==> config.mk <==
export PLATFORM = asap7
export DESIGN_NAME = compressed_line_packer
export DESIGN_NICKNAME = d
export VERILOG_FILES = /design/src/rtl/cmp_pkg.sv /design/src/rtl/compressed_line_packer_bit_inserter.sv /design/src/rtl/compressed_line_packer.sv
export SDC_FILE = /design/constraint.sdc
export NUM_CORES = 1
export LEC_CHECK = 0
export BUFFER_PORTS_ARGS = -buffer_cell BUFx4_ASAP7_75t_R
export CORE_MARGIN = 1.2
export CORE_UTILIZATION = 65
export CORNER = BC
export CTS_BUF_LIST = BUFx16f_ASAP7_75t_R
export CTS_CLUSTER_SIZE = 20
export DETAILED_ROUTE_END_ITERATION = 12
export GPL_ROUTABILITY_DRIVEN = 0
export HOLD_SLACK_MARGIN = 8.0
export PLACE_DENSITY = 0.87
export SYNTH_ARGS = -nofsm -noshare
export SYNTH_HDL_FRONTEND = slang
export SYNTH_SLANG_ARGS = --single-unit
==> constraint.sdc <==
# times in ps, capacitances in fF
create_clock -name i_clk -period 740 [get_ports i_clk]
set_clock_uncertainty 15 [all_clocks]
set_input_delay 74 -clock i_clk [delete_from_list [all_inputs] [get_ports i_clk]]
set_output_delay 74 -clock i_clk [all_outputs]
set_load 2 [all_outputs]
==> src/rtl/cmp_pkg.sv <==
// Shared constants, FSM state type and length-mask helper for the
// compressed-line packer.
package cmp_pkg;

    localparam int CACHE_LINE = 128;  // compressed-line budget in bits
    localparam int WORD_SIZE  = 64;   // widest codeword in bits
    localparam int LEN_W      = 7;    // codeword length field, holds 0..WORD_SIZE
    localparam int CNT_W      = 8;    // accumulated bit count, holds 0..CACHE_LINE+WORD_SIZE

    typedef enum logic {
        PACK = 1'b0,
        EMIT = 1'b1
    } pack_state_t;

    // Mask with the low `len` bits set; lengths at or above WORD_SIZE give all ones.
    function automatic logic [WORD_SIZE-1:0] len_mask(input logic [LEN_W-1:0] len);
        logic [WORD_SIZE-1:0] mask;
        if (len >= LEN_W'(WORD_SIZE)) begin
            mask = '1;
        end else begin
            mask = ~({WORD_SIZE{1'b1}} << len);
        end
        return mask;
    endfunction

endpackage

==> src/rtl/compressed_line_packer_bit_inserter.sv <==
// Combinational codeword insertion: masks a codeword to its length and ORs
// it into the line buffer starting at bit position ptr. Kept separate so it
// can be unit-checked and later split into a pipeline stage.
module bit_inserter
    import cmp_pkg::*;
(
    input  logic [CACHE_LINE-1:0] buffer,
    input  logic [CNT_W-1:0]      ptr,
    input  logic [WORD_SIZE-1:0]  code,
    input  logic [LEN_W-1:0]      len,
    output logic [CACHE_LINE-1:0] new_buffer
);

    logic [CACHE_LINE-1:0] field;

    // Zero-extend the masked codeword to line width, then shift it into place.
    always_comb begin
        field      = {{(CACHE_LINE-WORD_SIZE){1'b0}}, code & len_mask(len)};
        new_buffer = buffer | (field << ptr);
    end

endmodule

==> src/rtl/compressed_line_packer.sv <==
// Compressed-line packer: accumulates variable-length codewords LSB-first
// into a CACHE_LINE-bit buffer and hands the finished line downstream with
// its requested bit count and a flag saying whether it fit the budget.
module compressed_line_packer
    import cmp_pkg::*;
(
    input  logic                  i_clk,
    input  logic                  i_reset,
    input  logic                  i_valid,
    output logic                  o_ready,
    input  logic [WORD_SIZE-1:0]  i_code,
    input  logic [LEN_W-1:0]      i_len,
    input  logic                  i_last,
    output logic                  o_valid,
    input  logic                  i_ready,
    output logic [CACHE_LINE-1:0] o_line,
    output logic [CNT_W-1:0]      o_bits,
    output logic                  o_compressed,
    output logic                  o_len_err
);

    pack_state_t           state;
    logic [CACHE_LINE-1:0] buffer;
    logic [CNT_W-1:0]      ptr;
    logic                  ovf;

    logic                  accept;
    logic                  len_big;
    logic [LEN_W-1:0]      len_eff;
    logic [CNT_W:0]        sum;
    logic                  fits;
    logic                  ovf_next;
    logic [CNT_W-1:0]      ptr_next;
    logic [CACHE_LINE-1:0] inserted;
    logic [CACHE_LINE-1:0] buffer_next;

    bit_inserter u_bit_inserter (
        .buffer     (buffer),
        .ptr        (ptr),
        .code       (i_code),
        .len        (len_eff),
        .new_buffer (inserted)
    );

    // Per-codeword arithmetic: clamp the length, extend the pointer one bit so
    // the budget check and saturation see the true sum, and decide whether
    // this codeword still lands inside the line.
    always_comb begin
        accept      = i_valid && o_ready;
        len_big     = i_len > LEN_W'(WORD_SIZE);
        len_eff     = len_big ? LEN_W'(WORD_SIZE) : i_len;
        sum         = {1'b0, ptr} + (CNT_W+1)'(len_eff);
        fits        = !ovf && (sum <= (CNT_W+1)'(CACHE_LINE));
        ovf_next    = ovf || (sum > (CNT_W+1)'(CACHE_LINE));
        ptr_next    = sum[CNT_W] ? {CNT_W{1'b1}} : sum[CNT_W-1:0];
        buffer_next = fits ? inserted : buffer;
    end

    // Packing FSM: accumulate in PACK, present the finished line in EMIT until
    // downstream takes it, then clear the line state for the next one.
    always_ff @(posedge i_clk or negedge i_reset) begin
        if (!i_reset) begin
            state        <= PACK;
            buffer       <= '0;
            ptr          <= '0;
            ovf          <= 1'b0;
            o_ready      <= 1'b1;
            o_valid      <= 1'b0;
            o_line       <= '0;
            o_bits       <= '0;
            o_compressed <= 1'b0;
            o_len_err    <= 1'b0;
        end else begin
            if (accept && len_big) begin
                o_len_err <= 1'b1;
            end
            case (state)
                PACK: begin
                    if (accept) begin
                        if (i_last) begin
                            // The line leaves straight from the next-state values so
                            // the closing codeword is included with one cycle latency.
                            state        <= EMIT;
                            o_ready      <= 1'b0;
                            o_valid      <= 1'b1;
                            o_line       <= buffer_next;
                            o_bits       <= ptr_next;
                            o_compressed <= !ovf_next;
                        end else begin
                            buffer <= buffer_next;
                            ptr    <= ptr_next;
                            ovf    <= ovf_next;
                        end
                    end
                end
                EMIT: begin
                    if (i_ready) begin
                        state        <= PACK;
                        buffer       <= '0;
                        ptr          <= '0;
                        ovf          <= 1'b0;
                        o_ready      <= 1'b1;
                        o_valid      <= 1'b0;
                        o_line       <= '0;
                        o_bits       <= '0;
                        o_compressed <= 1'b0;
                    end
                end
                default: begin
                    state   <= PACK;
                    o_ready <= 1'b1;
                    o_valid <= 1'b0;
                end
            endcase
        end
    end

endmodule

After elaboration in Yosys (flattened, before gate mapping)
Cells that the tools add are included.

word-level totals
  flip-flop bits (word level) = 278
  bits of input ports = 76
  output and inout port bits = 140
  logic and storage cells = 69

operators by class
  add/subtract/negate cells = 1
  magnitude comparators = 4
  equality and inequality tests = 4
  shift-type cells = 2
  mux-type cells = 36
  bitwise logic cells = 4
  reduce and logical (&&, ||, !) cells = 8

operators with widths
  kind                                                                             count
  128-bit 2-to-1 mux                                                               6
  128-bit case mux with 2 select lines                                             2
  128-bit OR                                                                       1
  64-bit by 8-bit << shifter with 128-bit output                                   1
  64-bit bitwise AND                                                               1
  64-bit 2-to-1 mux                                                                1
  64-bit inverter                                                                  1
  64-bit by 7-bit << shifter with 64-bit output, first input constant              1
  8-bit 2-to-1 mux                                                                 6
  8-bit case mux with 2 select lines                                               2
  1-bit 2-to-1 mux                                                                 13
  1-bit case mux with 2 select lines                                               5
  8-bit by 7-bit adder with 9-bit output                                           1
  9-bit by 8-bit greater-than comparator with 1-bit output, second input constant  1
  9-bit by 8-bit <= comparator with 1-bit output, second input constant            1
  2-bit inequality test, second input constant                                     4
  7-bit >= comparator, second input constant                                       1
  7-bit greater-than comparator, second input constant                             1
  7-bit 2-to-1 mux                                                                 1
  3-bit AND reduction                                                              2
  1-bit logical AND                                                                3
  1-bit zero test                                                                  2
  1-bit logical OR                                                                 1
  1-bit inverter                                                                   1

Depth between registers and ports, before layout
  depth after elaboration = 12
  depth in mapped cells = 17
  depth with buffers taken out = 13

By module
A second synthesis with hierarchy kept.

second synthesis, totals
  cell total of the unflattened synthesis = 2690
  area, all modules = 344.452 µm²

modules (own cells, without submodules)
  module                  times used  cells an instance  area each (µm²)
  compressed_line_packer  1           1631               231.253
  bit_inserter            1           1059               113.199

Worst setup path after synthesis
Ideal clock, no wire load.

  path kind = input to register
  from = input i_len[0]
  to = register buffer[18]
  arrival = 407.3 ps
  path slack = 303.0 ps
  stages = 16
  path buffers = 4
  cell sequence = BUFx3 BUFx2 NAND2x1 OR2x2 FAx1 AO21x1 AO22x1 AO32x2 XOR2x1 AND5x1 AO31x2 BUFx6f AND4x1 BUFx3 AO21x1 OA21x2

on the way
  cells in the longest elaborated chain, start to end = 12
  elaborated cells between the ends (all ways) = 16
  those cells by class = add/sub: 1; order compare: 3; shift: 2; mux: 6; bitwise: 3; reduce/logical: 1

ends and longest elaborated chain
  item                                            RTL line                                   RTL
  start, declared                                 compressed_line_packer.sv:12               input logic [LEN_W-1:0] i_len,
  7-bit greater-than comparator                   compressed_line_packer.sv:50               len_big = i_len > LEN_W'(WORD_SIZE);
  7-bit 2-to-1 mux *                              compressed_line_packer.sv:51               len_eff = len_big ? LEN_W'(WORD_SIZE) : i_len;
  64-bit by 7-bit << shifter with 64-bit output   cmp_pkg.sv:21                              mask = ~({WORD_SIZE{1'b1}} << len);
  64-bit inverter                                 cmp_pkg.sv:21
  64-bit 2-to-1 mux                               cmp_pkg.sv:18                              if (len >= LEN_W'(WORD_SIZE)) begin
  64-bit bitwise AND                              compressed_line_packer_bit_inserter.sv:18  field = {{(CACHE_LINE-WORD_SIZE){1'b0}}, code & len_mask(len)};
  64-bit by 8-bit << shifter with 128-bit output  compressed_line_packer_bit_inserter.sv:19  new_buffer = buffer | (field << ptr);
  128-bit OR                                      compressed_line_packer_bit_inserter.sv:19
  128-bit 2-to-1 mux *                            compressed_line_packer.sv:56               buffer_next = fits ? inserted : buffer;
  128-bit 2-to-1 mux *                            compressed_line_packer.sv:80               if (i_last) begin
  128-bit 2-to-1 mux *                            compressed_line_packer.sv:79               if (accept) begin
  128-bit case mux with 2 select lines *          compressed_line_packer.sv:77               case (state)
  end signal, assigned                            compressed_line_packer.sv:90               buffer <= buffer_next;
  end, declared                                   compressed_line_packer.sv:23               logic [CACHE_LINE-1:0] buffer;

Mark *: on every way between the ends. The rest lies on a longest branch, timed or not. The select of a mux whose other input is x is not followed.
A chain may end at the register's enable or synchronous reset.

Worst setup path after layout
  from = input i_len[6]
  to = register o_line[7]

on the way
  cells in the longest elaborated chain, start to end = 12
  elaborated cells between the ends (all ways) = 16
  those cells by class = add/sub: 1; order compare: 3; shift: 2; mux: 6; bitwise: 3; reduce/logical: 1

ends and longest elaborated chain
  item                                            RTL line                                   RTL
  7-bit greater-than comparator                   compressed_line_packer.sv:50
  7-bit 2-to-1 mux *                              compressed_line_packer.sv:51
  64-bit by 7-bit << shifter with 64-bit output   cmp_pkg.sv:21
  64-bit inverter                                 cmp_pkg.sv:21
  64-bit 2-to-1 mux                               cmp_pkg.sv:18
  64-bit bitwise AND                              compressed_line_packer_bit_inserter.sv:18
  64-bit by 8-bit << shifter with 128-bit output  compressed_line_packer_bit_inserter.sv:19
  128-bit OR                                      compressed_line_packer_bit_inserter.sv:19
  128-bit 2-to-1 mux *                            compressed_line_packer.sv:56
  128-bit 2-to-1 mux *                            compressed_line_packer.sv:80
  128-bit 2-to-1 mux *                            compressed_line_packer.sv:79
  128-bit case mux with 2 select lines *          compressed_line_packer.sv:77
  end signal, assigned                            compressed_line_packer.sv:86               o_line <= buffer_next;
  end, declared                                   compressed_line_packer.sv:16               output logic [CACHE_LINE-1:0] o_line,

Marked as above.

==> metrics.md <==
| Metric | Value |
|---|---|
| H-tree Lvls | `1` |
| RSZ-0062 raised after global routing | `no` |
| Number of port buffers | `around 220` |
| Worst-Margin Slew | `approximately 420 ps` |
| Worst setup path startpoint | `i_len[6]` |
| Cts bufs inserted | `18` |
| Post-synth top area cell | `DFFASRHQNx1` |
| DR vias | `between 20k and 30k` |
| Max Cap Viol | `0` |
| CP Cell Sequence | `BUFx4, INVx2, NAND2x1, OR2x2, FAx1, AO21x1, AO22x1, AO32x2, XOR2x1, AND5x1, AO31x2, AND4x1, AND3x1, AO21x1` |
| Crit-path slowest cell | `AND4x1` |
| Final setup TNS | `0 ps` |
| Largest net degree at the start of global routing | `approximately 170` |
| Pwr dens | `13310 mW/mm2` |
| Post-Synthesis Cells | `around 2.6k` |
| Worst skew pair latency | `60 ps` |
| Post-CTS Setup Repair Bufs | `0` |
| Fraction of synthesis flops using an asynchronous set or reset pin | `100.0%` |
| CP delay by family, top | `simple AND/OR/NAND/NOR gates` |
| Starting Density | `66.22%` |
| Synth unique cells | `51` |
| Global-route wire length before repair | `between 10000 and 15000 um` |
| Area grow syn2layout | `8.778%` |
| CP arrival | `562 ps` |
| Share of cells above drive strength 1 | `30.98%` |
| # DRC | `0` |
| Mapped Area | `between 300 and 400 um2` |
| Post-DP HPWL | `7073 um` |
| Chip Width | `roughly 25 um` |
| Crit path capture type | `register` |
| Final Hold Violating Endpoints | `0` |
| Ant diodes | `0` |
| Count leader, synth | `INVx1` |
| # clock sinks | `around 280` |
| Slew margin rel. | `-31.03%` |
| Top cells by area, synth | `DFFASRHQNx1 32%, OA21x2 6.7%, AO21x1 6.5%` |
| Worst vdd rail ir drop | `between 4 and 5 mV` |
| Final Util | `between 70% and 80%` |
| Full die area | `619.1 um2` |
| CP most frequent cell | `AO21x1` |
| Sequential-to-total area share from yosys stat | `approximately a third` |
| Crit Reg-Reg Endpoint | `o_line[69]` |
| Pre-antenna DRT Iters | `4` |
| ANT nets after route | `0` |
| Syn_area_per_cell | `around 0.13 um2` |
| Leak | `191.4 nW` |
| GRT Util Overall | `between 10% and 20%` |
| Flops & latches, synth | `between 200 and 300` |
| Die Height | `around 25 um` |
| CP max stage delay | `between 80 and 90 ps` |
| Status | `finished, violations left` |
| Drt via density | `9.696` |
| Number of synthesis warnings | `1` |
| Io pins | `216` |
| PostCTS Resize Cnt | `0` |
| Post-layout minimum cycle time | `between 500 and 600 ps` |
| Origin of the critical flop-to-flop path | `ptr[1]` |
| Max-slew violations | `approximately 100` |
| Overflow after GRT | `0` |
| Startpoint Class | `input port` |
| Total core area | `about 500 um2` |
| Layout net count | `between 2k and 3k` |
| Vias in the first global route | `~25k` |
| Maximum clock rate | `1.867 GHz` |
| Tcrit/Tclk final | `between 70 and 80%` |
| Peak fanout along the critical path | `63` |
| # rows | `82` |
| Clock root cell | `BUFx16f` |
| Worst setup path class | `in -> reg` |
| Failing checks | `slew limit` |
| Main synth FF type | `DFFASRHQNx1` |
| Hold slack | `about 9.7 ps` |
| Required time of the worst setup path | `766 ps` |
| Clock Pin Slew Worst Setup and Hold Paths | `around 12 ps` |
| FF-to-FF setup slack | `240 ps` |
| Worst R2R Path Depth | `11` |
| CTS Buffer Depth | `3` |
| WL per Instance | `between 3 and 4 um` |
| Final setup viols | `0` |
| Crit path buffers/inverters | `2` |
| Iter 0 DRT Violations | `approximately 1.3k` |
| DRT Wirelength | `just under 10000 um` |
| Post-synth top cells | `279 x INVx1, 278 x DFFASRHQNx1, 244 x AO21x1, 217 x OA21x2, 207 x BUFx2` |
| Synth top area share | `32.08%` |
| Hold_buf cts | `0` |
| Worst hold path class | `in -> async` |
| CTS tree | `built` |
[per-layer routing]
metal	up-vias	wire length (um)	track usage (%)
M3	3850	4570	35.27
M7	-	13	0.2263
M4	439	2036	6.319
M1	9801	-	-
M2	15250	2696	42.94
M6	5	7	0
M5	9	434	4.569
[through the flow]
step | std cells | total power, mW | area (um2) | setup WS, ps
floorplan | 2849 | 3.565 | 340.7 | 303.0
global placement | 3006 | 4.189 | 350.8 | 171.5
detailed placement | 3006 | 4.224 | 350.8 | 165.0
CTS | 3027 | 4.659 | 357.4 | 221.8
global route | 3027 | 4.834 | 357.4 | 198.0
finish | 3027 | 4.758 | 357.4 | 204.4
[cell families after synthesis]
logic type	synth area share, %
AOI/OAI and AO/OA	37.70
xor gates and xnor gates	0.3950
adders and majority gates	0.06213
buffers and inverters	9.506
DFF	32.08
other	0.01331
and+or+nand+nor	20.25
[worst max path at each step]
stage	end	slack, ps	depth (start not counted)
2_1_floorplan	buffer[18]	303	16
3_3_place_gp	o_line[7]	172	14
3_5_place_dp	o_line[7]	165	14
4_1_cts	o_line[7]	222	14
5_1_grt	o_line[7]	198	14
6_report	o_line[7]	204	14
[flip-flops by register name, summed over array words and instances, names as in the netlist]
register / flops
buffer: 128
o_bits: 8
o_compressed: 1
o_len_err: 1
o_line: 128
o_ready: 1
o_valid: 1
ovf: 1
ptr: 8
state: 1
[cell usage in the layout, fill, tap and decap left out, drive strengths merged, types with 11 or more instances in the layout]
cell / Yosys / final
AO21: 247 / 247
OR3: 132 / 132
OR2: 57 / 57
AND4: 41 / 41
OR4: 38 / 38
OAI21: 57 / 57
DFFASRHQN: 278 / 278
OA31: 18 / 18
NOR2: 56 / 56
AND2: 129 / 129
AOI21: 32 / 32
AO221: 86 / 86
INV: 280 / 281
NAND2: 64 / 64
AO31: 12 / 12
BUF: 243 / 254
OA22: 12 / 12
OAI22: 11 / 11
OA33: 15 / 15
AO32: 99 / 99
OA211: 104 / 104
TIEHI: 1 / 278
AO22: 37 / 37
AOI221: 12 / 12
AOI22: 12 / 12
OA21: 217 / 217
AND3: 186 / 186
AO211: 27 / 27
AOI211: 11 / 11
AO222: 11 / 11
AND5: 12 / 12
[final cells by class]
cell class,instances,area (um2)
Inverter,280,12.28
Clock buffer,18,5.774
Fill cell,2546,138.8
Multi-Input combinational cell,1770,192.1
Timing Repair Buffer,236,24.09
Tie cell,278,12.16
Clock inverter,3,0.8602
Sequential cell,278,105.4
Tap cell,164,4.782
[where the power goes]
group	total (mW)	leakage (nW)	internal (mW)	switching, mW
registers	0.825	29.2	0.733	0.0928
clock network	0.439	6.36	0.228	0.211
logic	3.49	156	1.52	1.97
total	4.76	191	2.48	2.27
Power figures use the tool's default switching activity.
